Note: the PDK is modified. The flow below ran on ASAP7 with modified .lib files, in which the cells' delays, pin capacitances and power were randomly rescaled. The results are therefore not those of the original ASAP7. The other PDK files (.lef, .gds, wire RC) are unchanged.

--- config.mk ---
export PLATFORM = asap7
export DESIGN_NAME = lookupflow_tbl
export DESIGN_NICKNAME = d
export VERILOG_FILES = /design/src/rtl/lookupflow_tbl.sv
export SDC_FILE = /design/constraint.sdc
export NUM_CORES = 2
export LEC_CHECK = 0
export BUFFER_PORTS_ARGS = -buffer_cell BUFx2_ASAP7_75t_R
export CAP_MARGIN = 10
export CORE_UTILIZATION = 35
export CORNER = WC
export CTS_CLUSTER_DIAMETER = 20
export CTS_CLUSTER_SIZE = 24
export DETAILED_ROUTE_END_ITERATION = 8
export PLACE_DENSITY = 0.58
export SYNTH_ARGS = -nofsm -noshare
export SYNTH_HDL_FRONTEND = slang
export SYNTH_SLANG_ARGS = --single-unit
export WC_NLDM_LIB_FILES = /design/modified/asap7sc7p5t_AO_RVT_SS_nldm_211120.lib /design/modified/asap7sc7p5t_INVBUF_RVT_SS_nldm_220122.lib /design/modified/asap7sc7p5t_OA_RVT_SS_nldm_211120.lib /design/modified/asap7sc7p5t_SIMPLE_RVT_SS_nldm_211120.lib /design/modified/asap7sc7p5t_SEQ_RVT_SS_nldm_220123.lib
--- constraint.sdc ---
# times in ps, capacitances in fF
create_clock -name sys_clk -period 725 [get_ports sys_clk]
set_clock_uncertainty 15 [all_clocks]
set_input_delay 72.5 -clock sys_clk [delete_from_list [all_inputs] [get_ports sys_clk]]
set_output_delay 72.5 -clock sys_clk [all_outputs]
set_load 10 [all_outputs]
--- src/rtl/lookupflow_tbl.sv ---
// Flow-lookup engine: walks a DEPTH-entry masked dst-IP table one entry per cycle
// and returns the first matching entry's forward mask, or a miss error.
module lookupflow_tbl #(
  parameter int unsigned NPORT  = 4,
  parameter int unsigned DEPTH  = 8,
  parameter int unsigned AW     = 3,
  parameter int unsigned DATA_W = 116
) (
  input  logic              sys_clk,
  input  logic              sys_rst_n,
  input  logic              of_lookup_req,
  input  logic [DATA_W-1:0] of_lookup_data,
  output logic              of_lookup_busy,
  output logic              of_lookup_ack,
  output logic              of_lookup_err,
  output logic [NPORT-1:0]  of_lookup_fwd_port,
  input  logic              tbl_we,
  input  logic [AW-1:0]     tbl_addr,
  input  logic              tbl_valid,
  input  logic [31:0]       tbl_key,
  input  logic [31:0]       tbl_mask,
  input  logic [NPORT-1:0]  tbl_port,
  output logic [31:0]       stat_lookup_cnt,
  output logic [31:0]       stat_miss_cnt,
  output logic [31:0]       stat_drop_cnt
);

  typedef enum logic {IDLE = 1'b0, SEARCH = 1'b1} state_e;

  state_e state_q, state_d;

  logic [DEPTH-1:0] tv_q, tv_d;
  logic [31:0]      tk_q [DEPTH];
  logic [31:0]      tk_d [DEPTH];
  logic [31:0]      tm_q [DEPTH];
  logic [31:0]      tm_d [DEPTH];
  logic [NPORT-1:0] tp_q [DEPTH];
  logic [NPORT-1:0] tp_d [DEPTH];

  logic [31:0]      ip_q, ip_d;
  logic [AW-1:0]    idx_q, idx_d;
  logic             busy_q, busy_d;
  logic             ack_q, ack_d;
  logic             err_q, err_d;
  logic [NPORT-1:0] fwd_q, fwd_d;
  logic [31:0]      look_cnt_q, look_cnt_d;
  logic [31:0]      miss_cnt_q, miss_cnt_d;
  logic [31:0]      drop_cnt_q, drop_cnt_d;

  logic hit_c;
  logic last_c;
  logic unused_key_bits_c;

  // Only the dst IP participates in matching.
  assign unused_key_bits_c = ^of_lookup_data[DATA_W-1:32];

  function automatic logic [31:0] sat_inc(input logic [31:0] v);
    return (v == 32'hFFFF_FFFF) ? v : v + 32'd1;
  endfunction

  assign hit_c  = tv_q[idx_q] && (((ip_q ^ tk_q[idx_q]) & tm_q[idx_q]) == 32'd0);
  assign last_c = (32'(idx_q) == DEPTH - 32'd1);

  // Table write port; an entry read this cycle still sees its old contents.
  always_comb begin
    tv_d = tv_q;
    tk_d = tk_q;
    tm_d = tm_q;
    tp_d = tp_q;
    if (tbl_we && (32'(tbl_addr) < DEPTH)) begin
      tv_d[tbl_addr] = tbl_valid;
      tk_d[tbl_addr] = tbl_key;
      tm_d[tbl_addr] = tbl_mask;
      tp_d[tbl_addr] = tbl_port;
    end
  end

  always_ff @(posedge sys_clk) begin
    if (!sys_rst_n) begin
      state_q    <= IDLE;
      tv_q       <= '0;
      ip_q       <= '0;
      idx_q      <= '0;
      busy_q     <= 1'b0;
      ack_q      <= 1'b0;
      err_q      <= 1'b0;
      fwd_q      <= '0;
      look_cnt_q <= '0;
      miss_cnt_q <= '0;
      drop_cnt_q <= '0;
      for (int i = 0; i < int'(DEPTH); i++) begin
        tk_q[i] <= '0;
        tm_q[i] <= '0;
        tp_q[i] <= '0;
      end
    end else begin
      state_q    <= state_d;
      tv_q       <= tv_d;
      tk_q       <= tk_d;
      tm_q       <= tm_d;
      tp_q       <= tp_d;
      ip_q       <= ip_d;
      idx_q      <= idx_d;
      busy_q     <= busy_d;
      ack_q      <= ack_d;
      err_q      <= err_d;
      fwd_q      <= fwd_d;
      look_cnt_q <= look_cnt_d;
      miss_cnt_q <= miss_cnt_d;
      drop_cnt_q <= drop_cnt_d;
    end
  end

  always_comb begin
    state_d = state_q;
    unique case (state_q)
      IDLE:    if (of_lookup_req) state_d = SEARCH;
      SEARCH:  if (hit_c || last_c) state_d = IDLE;
      default: state_d = IDLE;
    endcase
  end

  // Datapath and registered outputs; the search ends on first hit or last entry.
  always_comb begin
    ip_d       = ip_q;
    idx_d      = idx_q;
    ack_d      = 1'b0;
    err_d      = 1'b0;
    fwd_d      = fwd_q;
    look_cnt_d = look_cnt_q;
    miss_cnt_d = miss_cnt_q;
    drop_cnt_d = drop_cnt_q;
    busy_d     = (state_d == SEARCH);
    unique case (state_q)
      IDLE: begin
        if (of_lookup_req) begin
          ip_d       = of_lookup_data[31:0];
          idx_d      = '0;
          look_cnt_d = sat_inc(look_cnt_q);
        end
      end
      SEARCH: begin
        if (of_lookup_req) drop_cnt_d = sat_inc(drop_cnt_q);
        if (hit_c) begin
          ack_d = 1'b1;
          fwd_d = tp_q[idx_q];
        end else if (last_c) begin
          ack_d      = 1'b1;
          err_d      = 1'b1;
          fwd_d      = '0;
          miss_cnt_d = sat_inc(miss_cnt_q);
        end else begin
          idx_d = idx_q + AW'(1);
        end
      end
      default: ;
    endcase
  end

  assign of_lookup_busy     = busy_q;
  assign of_lookup_ack      = ack_q;
  assign of_lookup_err      = err_q;
  assign of_lookup_fwd_port = fwd_q;
  assign stat_lookup_cnt    = look_cnt_q;
  assign stat_miss_cnt      = miss_cnt_q;
  assign stat_drop_cnt      = drop_cnt_q;

endmodule

--- asap7_excerpts/config.mk ---
# From asap7/config.mk (excerpt)
# A value set with ?= is a default, which the design's own settings replace.
export DONT_USE_CELLS          = *x1p*_ASAP7* *xp*_ASAP7*
export DONT_USE_CELLS          += SDF* ICG*
export MIN_ROUTING_LAYER       ?= M2
export MIN_CLK_ROUTING_LAYER   ?= M4
export MAX_ROUTING_LAYER       ?= M7
--- asap7_excerpts/tech.lef ---
# From asap7/lef/asap7_tech_1x_201209.lef (excerpt)
LAYER M2
  TYPE ROUTING ;
  DIRECTION HORIZONTAL ;
  WIDTH 0.018 ;
  PITCH 0.045 0.036 ;
END M2
LAYER M3
  TYPE ROUTING ;
  DIRECTION VERTICAL ;
  PITCH 0.036 ;
  WIDTH 0.018 ;
END M3
LAYER M4
  TYPE ROUTING ;
  DIRECTION HORIZONTAL ;
  PITCH 0.048 ;
  WIDTH 0.024 ;
END M4
LAYER M5
  TYPE ROUTING ;
  DIRECTION VERTICAL ;
  PITCH 0.048 ;
  WIDTH 0.024 ;
END M5
LAYER M6
  TYPE ROUTING ;
  DIRECTION HORIZONTAL ;
  PITCH 0.064 ;
  WIDTH 0.032 ;
END M6
LAYER M7
  TYPE ROUTING ;
  DIRECTION VERTICAL ;
  PITCH 0.064 ;
  WIDTH 0.032 ;
  TYPE ROUTING ;
  DIRECTION VERTICAL ;
END M7
# From asap7/lef/asap7sc7p5t_28_R_1x_220121a.lef (excerpt)
SITE asap7sc7p5t
  CLASS CORE ;
  SIZE 0.054 BY 0.270 ;
END asap7sc7p5t
--- asap7_excerpts/setRC.tcl ---
# From asap7/setRC.tcl (excerpt)
# Resistance in kohm and capacitance in fF, per um of wire. Final timing uses extracted values instead.
set_layer_rc -layer M2 -resistance 4.62311E-02 -capacitance 1.84542E-01
set_layer_rc -layer M3 -resistance 3.63251E-02 -capacitance 1.53955E-01
set_layer_rc -layer M4 -resistance 2.03083E-02 -capacitance 1.89434E-01
set_layer_rc -layer M5 -resistance 1.93005E-02 -capacitance 1.71593E-01
set_layer_rc -layer M6 -resistance 1.18619E-02 -capacitance 1.76146E-01
set_layer_rc -layer M7 -resistance 1.25311E-02 -capacitance 1.47030E-01
set_wire_rc -signal -resistance 3.23151E-02 -capacitance 1.73323E-01
set_wire_rc -clock -resistance 5.13971E-02 -capacitance 1.44549E-01
--- asap7_excerpts/modified/cells.lib ---
/* modified .lib: these are not the original PDK's values */
/* An excerpt, not the whole library; the values are the modified ones that the flow read. Cells:
   for some kinds of gate, the type with the most total area after synthesis. Some cells of the
   worst setup path after synthesis are included. Some of that path's arcs have their delay table,
   with only the index points near the path's slews and loads. Further tables are examples, with
   their first few index points only. All files have the units and conditions of the first. Other
   cells, attributes and tables are omitted. */
/* /design/modified/asap7sc7p5t_AO_RVT_SS_nldm_211120.lib (modified) */
library (asap7sc7p5t_AO_RVT_SS_nldm_211120) {
  delay_model : table_lookup;
  capacitive_load_unit (1,ff);
  leakage_power_unit : "1pW";
  time_unit : "1ps";
  voltage_unit : "1V";
  nom_voltage : 0.63;
  lu_table_template (delay_template_7x7_x1) {
    variable_1 : input_net_transition;
    variable_2 : total_output_net_capacitance;
  }
  cell (AO21x1_ASAP7_75t_R) {
    area : 0.08748;
    leakage_power () {
      value : 3717.68;
    }
    pin (Y) {
      direction : output;
      function : "(A1 * A2) + (B)";
      max_capacitance : 46.08;
      timing () {
        related_pin : "A1";
        timing_sense : positive_unate;
        timing_type : combinational;
        cell_rise (delay_template_7x7_x1) {
          index_1 ("5, 10");
          index_2 ("0.72, 1.44, 2.88");
          values ( \
            "19.8696, 24.0977, 31.8876", \
            "20.8864, 25.117, 32.9058" \
          );
        }
      }
    }
    pin (A1) {
      direction : input;
      capacitance : 0.4682;
    }
    pin (A2) {
      direction : input;
      capacitance : 0.480709;
    }
    pin (B) {
      direction : input;
      capacitance : 0.481518;
    }
  }
}
/* /design/modified/asap7sc7p5t_INVBUF_RVT_SS_nldm_220122.lib (modified) */
library (asap7sc7p5t_INVBUF_RVT_SS_nldm_211120) {
  lu_table_template (delay_template_7x7_x1) {
    variable_1 : input_net_transition;
    variable_2 : total_output_net_capacitance;
  }
  cell (BUFx2_ASAP7_75t_R) {
    area : 0.0729;
    leakage_power () {
      value : 4243.28;
    }
    pin (Y) {
      direction : output;
      function : "A";
      max_capacitance : 92.16;
    }
    pin (A) {
      direction : input;
      capacitance : 0.52676;
    }
  }
  cell (BUFx3_ASAP7_75t_R) {
    area : 0.08748;
    pin (Y) {
      direction : output;
      function : "A";
      max_capacitance : 92.16;
      timing () {
        related_pin : "A";
        timing_sense : positive_unate;
        timing_type : combinational;
        cell_rise (delay_template_7x7_x1) {
          index_1 ("10, 20, 40");
          index_2 ("2.88, 5.76, 11.52");
          values ( \
            "22.8007, 28.4322, 39.0607", \
            "25.9368, 31.5604, 42.1852", \
            "31.6055, 37.2039, 47.8211" \
          );
        }
      }
    }
    pin (A) {
      direction : input;
      capacitance : 0.611215;
    }
  }
  cell (INVx1_ASAP7_75t_R) {
    area : 0.04374;
    leakage_power () {
      value : 1287.03;
    }
    pin (Y) {
      direction : output;
      function : "!A";
      max_capacitance : 46.08;
      timing () {
        related_pin : "A";
        timing_sense : negative_unate;
        timing_type : combinational;
        cell_rise (delay_template_7x7_x1) {
          index_1 ("5, 10, 20");
          index_2 ("0.72, 1.44, 2.88");
          values ( \
            "8.64435, 12.7223, 20.7745", \
            "10.1838, 14.2898, 22.3513", \
            "13.2327, 17.4251, 25.5046" \
          );
        }
      }
    }
    pin (A) {
      direction : input;
      capacitance : 0.625067;
    }
  }
}
/* /design/modified/asap7sc7p5t_OA_RVT_SS_nldm_211120.lib (modified) */
library (asap7sc7p5t_OA_RVT_SS_nldm_211120) {
  lu_table_template (delay_template_7x7_x1) {
    variable_1 : input_net_transition;
    variable_2 : total_output_net_capacitance;
  }
  power_lut_template (power_template_7x7_x1) {
    variable_1 : input_transition_time;
    variable_2 : total_output_net_capacitance;
  }
  cell (OA211x2_ASAP7_75t_R) {
    area : 0.11664;
    leakage_power () {
      value : 4242.52;
    }
    pin (Y) {
      direction : output;
      function : "(A1 * B * C) + (A2 * B * C)";
      max_capacitance : 92.16;
      timing () {
        related_pin : "A1";
        timing_sense : positive_unate;
        timing_type : combinational;
        cell_rise (delay_template_7x7_x1) {
          index_1 ("5, 10");
          index_2 ("1.44, 2.88, 5.76");
          values ( \
            "31.4021, 36.8175, 45.8823", \
            "32.5538, 37.9558, 47.0316" \
          );
        }
      }
      internal_power () {
        related_pin : "C";
        when : "(!A1 * A2 * B)";
        rise_power (power_template_7x7_x1) {
          index_1 ("5, 10, 20");
          index_2 ("1.44, 2.88, 5.76");
          values ( \
            "0.160066, 0.164261, 0.170225", \
            "0.159314, 0.163521, 0.16954", \
            "0.157989, 0.16253, 0.168465" \
          );
        }
      }
    }
    pin (A1) {
      direction : input;
      capacitance : 0.488719;
    }
    pin (A2) {
      direction : input;
      capacitance : 0.519915;
    }
    pin (B) {
      direction : input;
      capacitance : 0.394137;
    }
    pin (C) {
      direction : input;
      capacitance : 0.405168;
    }
  }
}
/* /design/modified/asap7sc7p5t_SIMPLE_RVT_SS_nldm_211120.lib (modified) */
library (asap7sc7p5t_SIMPLE_RVT_SS_nldm_211120) {
  lu_table_template (delay_template_7x7_x1) {
    variable_1 : input_net_transition;
    variable_2 : total_output_net_capacitance;
  }
  power_lut_template (power_template_7x7_x1) {
    variable_1 : input_transition_time;
    variable_2 : total_output_net_capacitance;
  }
  cell (AND2x2_ASAP7_75t_R) {
    area : 0.08748;
    leakage_power () {
      value : 4449.17;
    }
    pin (Y) {
      direction : output;
      function : "(A * B)";
      max_capacitance : 92.16;
    }
    pin (A) {
      direction : input;
      capacitance : 0.326672;
    }
    pin (B) {
      direction : input;
      capacitance : 0.357983;
    }
  }
  cell (AND3x1_ASAP7_75t_R) {
    area : 0.08748;
    pin (Y) {
      direction : output;
      function : "(A * B * C)";
      max_capacitance : 46.08;
      timing () {
        related_pin : "B";
        timing_sense : positive_unate;
        timing_type : combinational;
        cell_rise (delay_template_7x7_x1) {
          index_1 ("40, 80, 160");
          index_2 ("0.72, 1.44");
          values ( \
            "60.594, 69.0077", \
            "71.6014, 80.3703", \
            "88.0212, 97.106" \
          );
        }
      }
    }
    pin (A) {
      direction : input;
      capacitance : 0.400528;
    }
    pin (B) {
      direction : input;
      capacitance : 0.373127;
    }
    pin (C) {
      direction : input;
      capacitance : 0.37255;
    }
  }
  cell (NAND2x1_ASAP7_75t_R) {
    area : 0.08748;
    leakage_power () {
      value : 2682.34;
    }
    pin (Y) {
      direction : output;
      function : "(!A) + (!B)";
      max_capacitance : 46.08;
      internal_power () {
        related_pin : "B";
        rise_power (power_template_7x7_x1) {
          index_1 ("5, 10, 20");
          index_2 ("0.72, 1.44, 2.88");
          values ( \
            "0.185801, 0.191612, 0.19584", \
            "0.17817, 0.185447, 0.190487", \
            "0.172244, 0.17617, 0.183517" \
          );
        }
      }
    }
    pin (A) {
      direction : input;
      capacitance : 0.712172;
    }
    pin (B) {
      direction : input;
      capacitance : 0.711822;
    }
  }
  cell (NAND3x1_ASAP7_75t_R) {
    area : 0.16038;
    pin (Y) {
      direction : output;
      function : "(!A) + (!B) + (!C)";
      max_capacitance : 46.08;
      timing () {
        related_pin : "C";
        timing_sense : negative_unate;
        timing_type : combinational;
        cell_rise (delay_template_7x7_x1) {
          index_1 ("20, 40");
          index_2 ("0.72, 1.44");
          values ( \
            "28.0258, 33.465", \
            "36.0848, 41.5229" \
          );
        }
      }
    }
    pin (A) {
      direction : input;
      capacitance : 0.928081;
    }
    pin (B) {
      direction : input;
      capacitance : 0.901755;
    }
    pin (C) {
      direction : input;
      capacitance : 0.861846;
    }
  }
  cell (NOR2x1_ASAP7_75t_R) {
    area : 0.08748;
    leakage_power () {
      value : 2542.76;
    }
    pin (Y) {
      direction : output;
      function : "(!A * !B)";
      max_capacitance : 46.08;
      timing () {
        related_pin : "A";
        timing_sense : negative_unate;
        timing_type : combinational;
        cell_fall (delay_template_7x7_x1) {
          index_1 ("20, 40");
          index_2 ("0.72, 1.44, 2.88");
          values ( \
            "15.143, 18.3727, 24.5805", \
            "20.5831, 24.6601, 31.2854" \
          );
        }
      }
    }
    pin (A) {
      direction : input;
      capacitance : 0.959009;
    }
    pin (B) {
      direction : input;
      capacitance : 0.974767;
    }
  }
  cell (OR3x1_ASAP7_75t_R) {
    area : 0.08748;
    leakage_power () {
      value : 1862.7;
    }
    pin (Y) {
      direction : output;
      function : "(A) + (B) + (C)";
      max_capacitance : 46.08;
    }
    pin (A) {
      direction : input;
      capacitance : 0.422868;
    }
    pin (B) {
      direction : input;
      capacitance : 0.393395;
    }
    pin (C) {
      direction : input;
      capacitance : 0.393796;
    }
  }
  cell (OR5x1_ASAP7_75t_R) {
    area : 0.11664;
    pin (Y) {
      direction : output;
      function : "(A) + (B) + (C) + (D) + (E)";
      max_capacitance : 46.08;
      timing () {
        related_pin : "D";
        timing_sense : positive_unate;
        timing_type : combinational;
        cell_fall (delay_template_7x7_x1) {
          index_1 ("10, 20, 40, 80");
          index_2 ("2.88, 5.76, 11.52");
          values ( \
            "105.834, 127.357, 164.132", \
            "108.166, 129.656, 166.474", \
            "112.067, 133.572, 170.353", \
            "118.782, 140.269, 177.118" \
          );
        }
      }
    }
    pin (A) {
      direction : input;
      capacitance : 0.371955;
    }
    pin (B) {
      direction : input;
      capacitance : 0.334749;
    }
    pin (C) {
      direction : input;
      capacitance : 0.333559;
    }
    pin (D) {
      direction : input;
      capacitance : 0.334545;
    }
    pin (E) {
      direction : input;
      capacitance : 0.363186;
    }
  }
  cell (XNOR2x2_ASAP7_75t_R) {
    area : 0.16038;
    leakage_power () {
      value : 6395.92;
    }
    pin (Y) {
      direction : output;
      function : "(A * B) + (!A * !B)";
      max_capacitance : 92.16;
      timing () {
        related_pin : "A";
        timing_sense : positive_unate;
        timing_type : combinational;
        when : "B";
        cell_rise (delay_template_7x7_x1) {
          index_1 ("5, 10");
          index_2 ("1.44, 2.88, 5.76");
          values ( \
            "41.5714, 49.2434, 62.4993", \
            "43.2967, 50.9714, 64.2286" \
          );
        }
      }
    }
    pin (A) {
      direction : input;
      capacitance : 0.793928;
    }
    pin (B) {
      direction : input;
      capacitance : 0.755736;
    }
  }
}
/* /design/modified/asap7sc7p5t_SEQ_RVT_SS_nldm_220123.lib (modified) */
library (asap7sc7p5t_SEQ_RVT_SS_nldm_220123) {
  lu_table_template (delay_template_7x7) {
    variable_1 : input_net_transition;
    variable_2 : total_output_net_capacitance;
  }
  power_lut_template (passive_power_template_7x1) {
    variable_1 : input_transition_time;
  }
  cell (DFFHQNx1_ASAP7_75t_R) {
    area : 0.2916;
    leakage_power () {
      value : 4407.54;
    }
    pin (QN) {
      direction : output;
      function : "IQN";
      max_capacitance : 46.08;
      timing () {
        related_pin : "CLK";
        timing_sense : non_unate;
        timing_type : rising_edge;
        cell_fall (delay_template_7x7) {
          index_1 ("5, 10, 20");
          index_2 ("2.88, 5.76, 11.52");
          values ( \
            "107.492, 130.149, 167.276", \
            "109.66, 132.323, 169.444", \
            "113.955, 136.627, 173.683" \
          );
        }
      }
    }
    pin (CLK) {
      direction : input;
      capacitance : 0.352844;
      internal_power () {
        when : "(!D * !QN)";
        fall_power (passive_power_template_7x1) {
          index_1 ("5, 10");
          values ( \
            "0.47838, 0.476151" \
          );
        }
      }
    }
    pin (D) {
      direction : input;
      capacitance : 0.414534;
    }
    ff (IQN,IQNN) {
      clocked_on : "CLK";
      next_state : "!D";
    }
  }
}
(results with the modified .lib)
======== Word level (Yosys, flattened, before mapping) ========
Cells that the tools add are included.
Widths: inputs -> output; s select.
operators by class
  bitwise gates (word level) .............. 10
  $lt $le $gt $ge ......................... 6
  muxes and demuxes ....................... 32
  reduce and logical (&&, ||, !) cells .... 14
  equality and inequality tests ........... 7
  $add $sub $neg .......................... 4
operators by type and width
  kind                   number
  $bwmux 256             2
  $bmux 32 s3            2
  $mux 32                5
  $add 32x1->32 const B  3
  $demux 32 s3           1
  $eq 32x32->1 const B   3
  $and 32x32->32         1
  $bwmux 32              1
  $logic_not 32->1       1
  $xor 32x32->32         1
  $mux 4                 5
  $bmux 4 s3             1
  $demux 4 s3            1
  $mux 3                 3
  $reduce_and 3->1       3
  $bwmux 8               1
  $ge 4x4->1 const B     2
  $lt 3x4->1 const B     2
  $not 3->4              2
  $mux 1                 6
  $ne 2x2->1 const B     3
  $not 1->1              6
  $pmux 3 s2             1
  $reduce_and 2->1       3
  12 further kinds       14
word-level totals
  output and inout port bits .............. 103
  register bits ........................... 690
  word-level logic and storage cells ...... 107

======== Logic depth before layout (Yosys ltp) ========
  word-level depth ........................ 11
  depth in mapped cells ................... 16

======== Worst setup path before layout ========
OpenSTA, ideal clock, no wires.
  kind .................................... reg-to-reg
  start point ............................. reg miss_cnt_q[0], in the netlist stat_miss_cnt[0]
  end point ............................... reg miss_cnt_q[12], in the netlist stat_miss_cnt[12]
  arrival ................................. 779.9 ps
  required time ........................... 677.9 ps
  library setup time ...................... 32.1 ps
  slack ................................... -102.0 ps
  clock period less this slack ............ 827.0 ps
  stages on the path, launching flop included .. 14
  path through ............................ DFFHQNx1 -> OR3x1 -> OR5x1 -> BUFx2 -> OR5x1 -> OR5x1 -> BUFx2 -> NOR3x1 -> OR3x2 -> BUFx3 -> NOR2x1 -> NAND3x1 -> AND3x1 -> BUFx2
on the way
  longest elaborated chain between the ends .. 3
  elaborated cells between the ends (all ways) .. 4
  those cells by class .................... 1 x add/sub; 1 x eq/ne; 1 x bitwise; 1 x reduce/logical
RTL lines
  what                                                                   line  source
  from (decl)                                                            47    logic [31:0] miss_cnt_q, miss_cnt_d;
  from (signal assigned)                                                 109   miss_cnt_q <= miss_cnt_d;
  parallel branches: the longest is 3 deep, another holds $add 32x1->32  -
Parallel ways; which one is timed is not known.
A chain may end at the register's enable or synchronous reset.

======== Worst setup path in the final report ========
  start point ............................. reg idx_q[1]
  end point ............................... reg fwd_q[3], in the netlist of_lookup_fwd_port[3]
on the way
  longest elaborated chain between the ends .. 10
  elaborated cells between the ends (all ways) .. 20
  those cells by class .................... 1 x eq/ne; 12 x mux; 3 x bitwise; 4 x reduce/logical
RTL lines
  what                                        line     source
  from (decl)                                 41       logic [AW-1:0] idx_q, idx_d;
  from (signal assigned)                      103      idx_q <= idx_d;
  $not 3->4 (not written as such)             61, 146
  $bmux 32 s3                                 61       assign hit_c = tv_q[idx_q] && (((ip_q ^ tk_q[idx_q]) & tm_q[idx_q]) == 32'd0);
  $mux 32 (not written as such) (2 in a row)  61
  $xor 32x32->32                              61
  $and 32x32->32                              61
  $logic_not 32->1                            61
  $logic_and 1x1->1                           61
  $reduce_bool 2->1 (no source line)          -
  $reduce_and 2->1 (no source line)           -
  to (signal assigned)                        107      fwd_q <= fwd_d;
  to (decl)                                   45       logic [NPORT-1:0] fwd_q, fwd_d;
Several ways; a longest one is shown, not always the timed one. The select of a mux whose other input is x is not followed.

======== The excerpt's cells in the synthesized netlist ========
instances and area
  library cell                   number  total area (sq um)
  DFFHQNx1                       690     201.204
  OA211x2                        797     92.962
  NAND2x1                        813     71.121
  BUFx2                          365     26.608
  INVx1                          282     12.335
  OR3x1                          108     9.448
  AO21x1                         102     8.923
  XNOR2x2                        44      7.057
  AND2x2                         73      6.386
  AND3x1                         59      5.161
  OR5x1                          16      1.866
  NOR2x1                         20      1.750
  BUFx3                          5       0.437
  NAND3x1                        2       0.321
  types not in the excerpt (28)  303     35.327
  total                          3,679   480.907

======== Slew, load and delay along the worst setup path after synthesis ========
OpenSTA, ideal clock, no wires.
launch
  kind .................................... reg-to-reg
  launch clock arrival .................... 0.0 ps
arc by arc
  library cell  arc      edges       input slew (ps)  fanout  output load (fF)  cell delay (ps)  output arrival (ps)
  DFFHQNx1      CLK->QN  rise->fall  0.0              6       3.73              112.0            112.0
  OR3x1         A->Y     fall->fall  74.8             3       1.13              71.8             183.8
  OR5x1         E->Y     fall->fall  29.3             1       0.53              87.2             270.9
  BUFx2         A->Y     fall->fall  28.6             9       4.12              37.0             307.9
  OR5x1         D->Y     fall->fall  23.4             6       3.00              109.7            417.7
  OR5x1         E->Y     fall->fall  59.6             1       0.53              92.2             509.8
  BUFx2         A->Y     fall->fall  29.1             5       3.42              35.5             545.4
  NOR3x1        B->Y     fall->rise  20.6             1       0.41              16.4             561.8
  OR3x2         C->Y     rise->rise  26.4             5       2.40              41.1             602.8
  BUFx3         A->Y     rise->rise  29.3             10      7.39              37.2             640.0
  NOR2x1        A->Y     rise->fall  34.5             2       1.30              22.2             662.2
  NAND3x1       C->Y     fall->rise  22.2             2       1.18              32.4             694.6
  AND3x1        B->Y     rise->rise  51.7             1       0.53              61.5             756.1
  BUFx2         A->Y     rise->rise  26.5             1       0.41              23.8             779.9
end of the path
  arrival ................................. 779.9 ps
  required time ........................... 677.9 ps
  slack ................................... -102.0 ps

(results with the modified .lib)
==> results.md <==
* Max stage delay cell, worst path: DFFHQNx3
* RSZ-0062 raised after global routing: yes
* Outcome: finished with violations
* Number of global-route vias before repair at 30230
* Synthesis warning total at 1
* Post-synth ARST share at 0
* CTS root buffer: BUFx8
* Final setup margin at -99.94 ps
* Leak Pwr at 14.76 uW
* Placed cell area at 502.3 um2
* Longest Clk Path Bufs at 3
* Footprint of the multi-input gates at 242.2 um2
* Die area at 1526 um2
* Top cell type's share of synthesized area at 0.4184
* IO Count at 295
* CTS clk-pin slew, worst paths at 24 ps
* CP cell instances: BUFx6f, BUFx12f, INVx6, BUFx12f, AO21x1, XOR2x2, AND4x1, OR4x1, AOI22x1, AND5x2, AND3x4, BUFx6f, AND5x2, OR3x1
* Max Cap Viol at 0
* Dpl ws at -124.6 ps
* Delay-heaviest family, CP: simple AND/OR/NAND/NOR gates
* Critical path class: reg2reg
* Share of layout cells above drive strength 1 at 0.4373
* Synth Cell Area at 480.9 um2
* Hold Vio Cnt, Final at 0
* CP Buf/Inv Count at 5
* Commonest cells post-synth: NAND2x1, OA211x2, DFFHQNx1, BUFx2, INVx1
* Global placement routability congestion at 0.5643
* WL per Instance at 2.791 um
* Skew-Pair Late Insertion Delay at 116 ps
* Core ar. at 1358 um2
* Max Freq at 1212 MHz
* Synthesized instance count at 3679
* CTS HTree Levels at 2
* DR vias at 35140
* Routed Antenna Nets at 0
* Slew @ Worst Pin at 342.2 ps
* Fin nets at 4148
* # fillers at 6552
* Worst IR drop on VDD at 1592 uV
* Design Area, Final at 530.3 um2
* Primary FF master, synth: DFFHQNx1
* Crit path max fanout at 16
* Drt initial violations at 968
* Max-slew headroom at -0.06949
* Register bit count reported by yosys at 690
* Startpoint class of the critical path: register
* Max-slew violation count at 62
* Worst setup EP type: register
* Syn nets at 3871
* CTS Buf Count at 34
* I/O Buffers at 210
* CTS tree: done
* Final setup vio count at 57
* Cell Rows at 136
* DR vias/cell at 8.152
* Layout overhead on the synthesized area at 10.27%
* Pwr Density at 3515 nW/um2
* Die Span X at 39.07 um
* Final HPWL DP at 7509 um
* Pin count of the biggest net entering global routing at 180
* Yosys cell types at 42
* DR WL M3 at 5607 um
* TNS Setup at -3333 ps
* Period minus WS final at 824.9 ps
* DR DRC count at 0
* Final core occ at 0.3904
* Share of the yosys chip area belonging to registers at 0.4184
* Grt total ovfl at 0
* Post-Syn Area per Cell at 0.1307 um2
* Largest area contributor in the netlist: DFFHQNx1
* Starting Density at 0.3541
* Failing checks: slew limit, setup timing
* WHS at 10.23 ps
* CP required at 800 ps
* Sink Count at 690
* M4 Wirelength at 880 um
* M2 Wirelength at 5271 um
* Period utilization at 1.138
* Area contributors post-synth: DFFHQNx1, OA211x2, NAND2x1
* Total routed wirelength at 12030 um
* FF+latch area at 201.3 um2
* Die Y at 39.07 um
* Crit path DAT at 899 ps
* Diodes inserted at 0
* Class of the worst hold path: in2reg
* First-pass GRT wire length at 17700 um
* GR Util All Layers at 0.09130
* Most common cell in the netlist: NAND2x1
* Crit path largest cell delay at 133 ps
* Pre-antenna DRT Iters at 4
==> final cells by class <==
class | instances | share of cell area
Clock buffer | 48 | 0.02252
Clock inverter | 2 | 0.0001925
Inverter | 282 | 0.02398
Multi-Input combinational cell | 2336 | 0.4568
Sequential cell | 690 | 0.3796
Tap cell | 341 | 0.01875
Timing Repair Buffer | 612 | 0.09816
==> worst min-delay path, cell delays in order <==
cell     delay (ps)
BUFx2            20
BUFx2            32
OA211x2          41
==> timing repair <==
item | in CTS | in global routing
gates resized for setup | 52 | 17
setup endpoints to repair | 69 | 73
setup buffers | 22 | 11
endpoints found under the hold margin | 584 | 0
hold buffers | 133 | 0
pin swaps | 22 | 17
gates cloned | 4 | 0
==> flip-flops by register name, summed over array words and instances (netlist names) <==
signal / flops
tk_q: 256
tm_q: 256
ip_q: 32
stat_drop_cnt: 32
stat_lookup_cnt: 32
stat_miss_cnt: 32
tp_q: 32
tv_q: 8
of_lookup_fwd_port: 4
idx_q: 3
of_lookup_ack: 1
of_lookup_busy: 1
of_lookup_err: 1
==> final timing paths <==
| path | startpoint | end | slack [ps] | depth (start not counted) |
|---|---|---|---|---|
| max reg2reg | idx_q[1]$_SDFFE_PN0P_ | of_lookup_fwd_port[3]$_SDFFE_PN0P_ | -100 | 14 |
| min reg2reg | stat_lookup_cnt[31]$_SDFFE_PN0P_ | stat_lookup_cnt[31]$_SDFFE_PN0P_ | 79 | 1 |
| min | tbl_mask[27] | tm_q[27]$_SDFFE_PN0P_ | 10 | 3 |
| max | idx_q[1]$_SDFFE_PN0P_ | of_lookup_fwd_port[3]$_SDFFE_PN0P_ | -100 | 14 |
==> cell usage in the layout, fill, tap and decap left out, types with 9 or more instances in the layout <==
master,count
OA21x2,23
AND2x4,11
AND3x1,58
XNOR2x2,44
OA211x2,797
OR4x1,19
BUFx6f,42
OR3x1,108
AOI21x1,14
OR2x2,82
BUFx5,12
BUFx16f,33
BUFx12f,9
OR5x1,16
BUFx3,41
OAI21x1,71
AO21x1,102
INVx1,280
NAND2x1,811
BUFx2,507
NOR2x1,20
AND4x1,13
AND2x2,64
AO221x1,14
DFFHQNx1,687
==> stage by stage <==
stage,power (uW),std cells
floorplan,1241,3679
global placement,1296,4094
detailed placement,1296,4094
CTS,1870,4302
global route,1907,4311
finish,1864,4311
==> where the power goes <==
| group | internal (uW) | total, uW | leakage [uW] | switching (uW) |
|---|---|---|---|---|
| logic | 148 | 278 | 11.7 | 117 |
| clock network | 312 | 573 | 0.572 | 260 |
| registers | 990 | 1010 | 2.51 | 21.0 |
==> routing by layer <==
metal  part of all wire  vias up  GRT usage
M7                    0        -          0
M2                 0.44    19990     0.2362
M5                0.023        0    0.01597
M6                    0        0          0
M3                 0.47     1767     0.1771
M1                    -    13210          -
M4                0.073      176    0.01575
==> cell families (layout without fill, tap and decap cells) <==
logic type | after synthesis | in the layout | share of synthesized area
AND/OR/NAND/NOR | 1229 | 1229 | 0.2279
XOR/XNOR | 53 | 53 | 0.01771
AO/OA/AOI/OAI | 1054 | 1054 | 0.2538
flip-flops | 690 | 690 | 0.4184
buffers and inverters | 653 | 944 | 0.08219
Note: power is estimated with default switching activity, not from simulation.
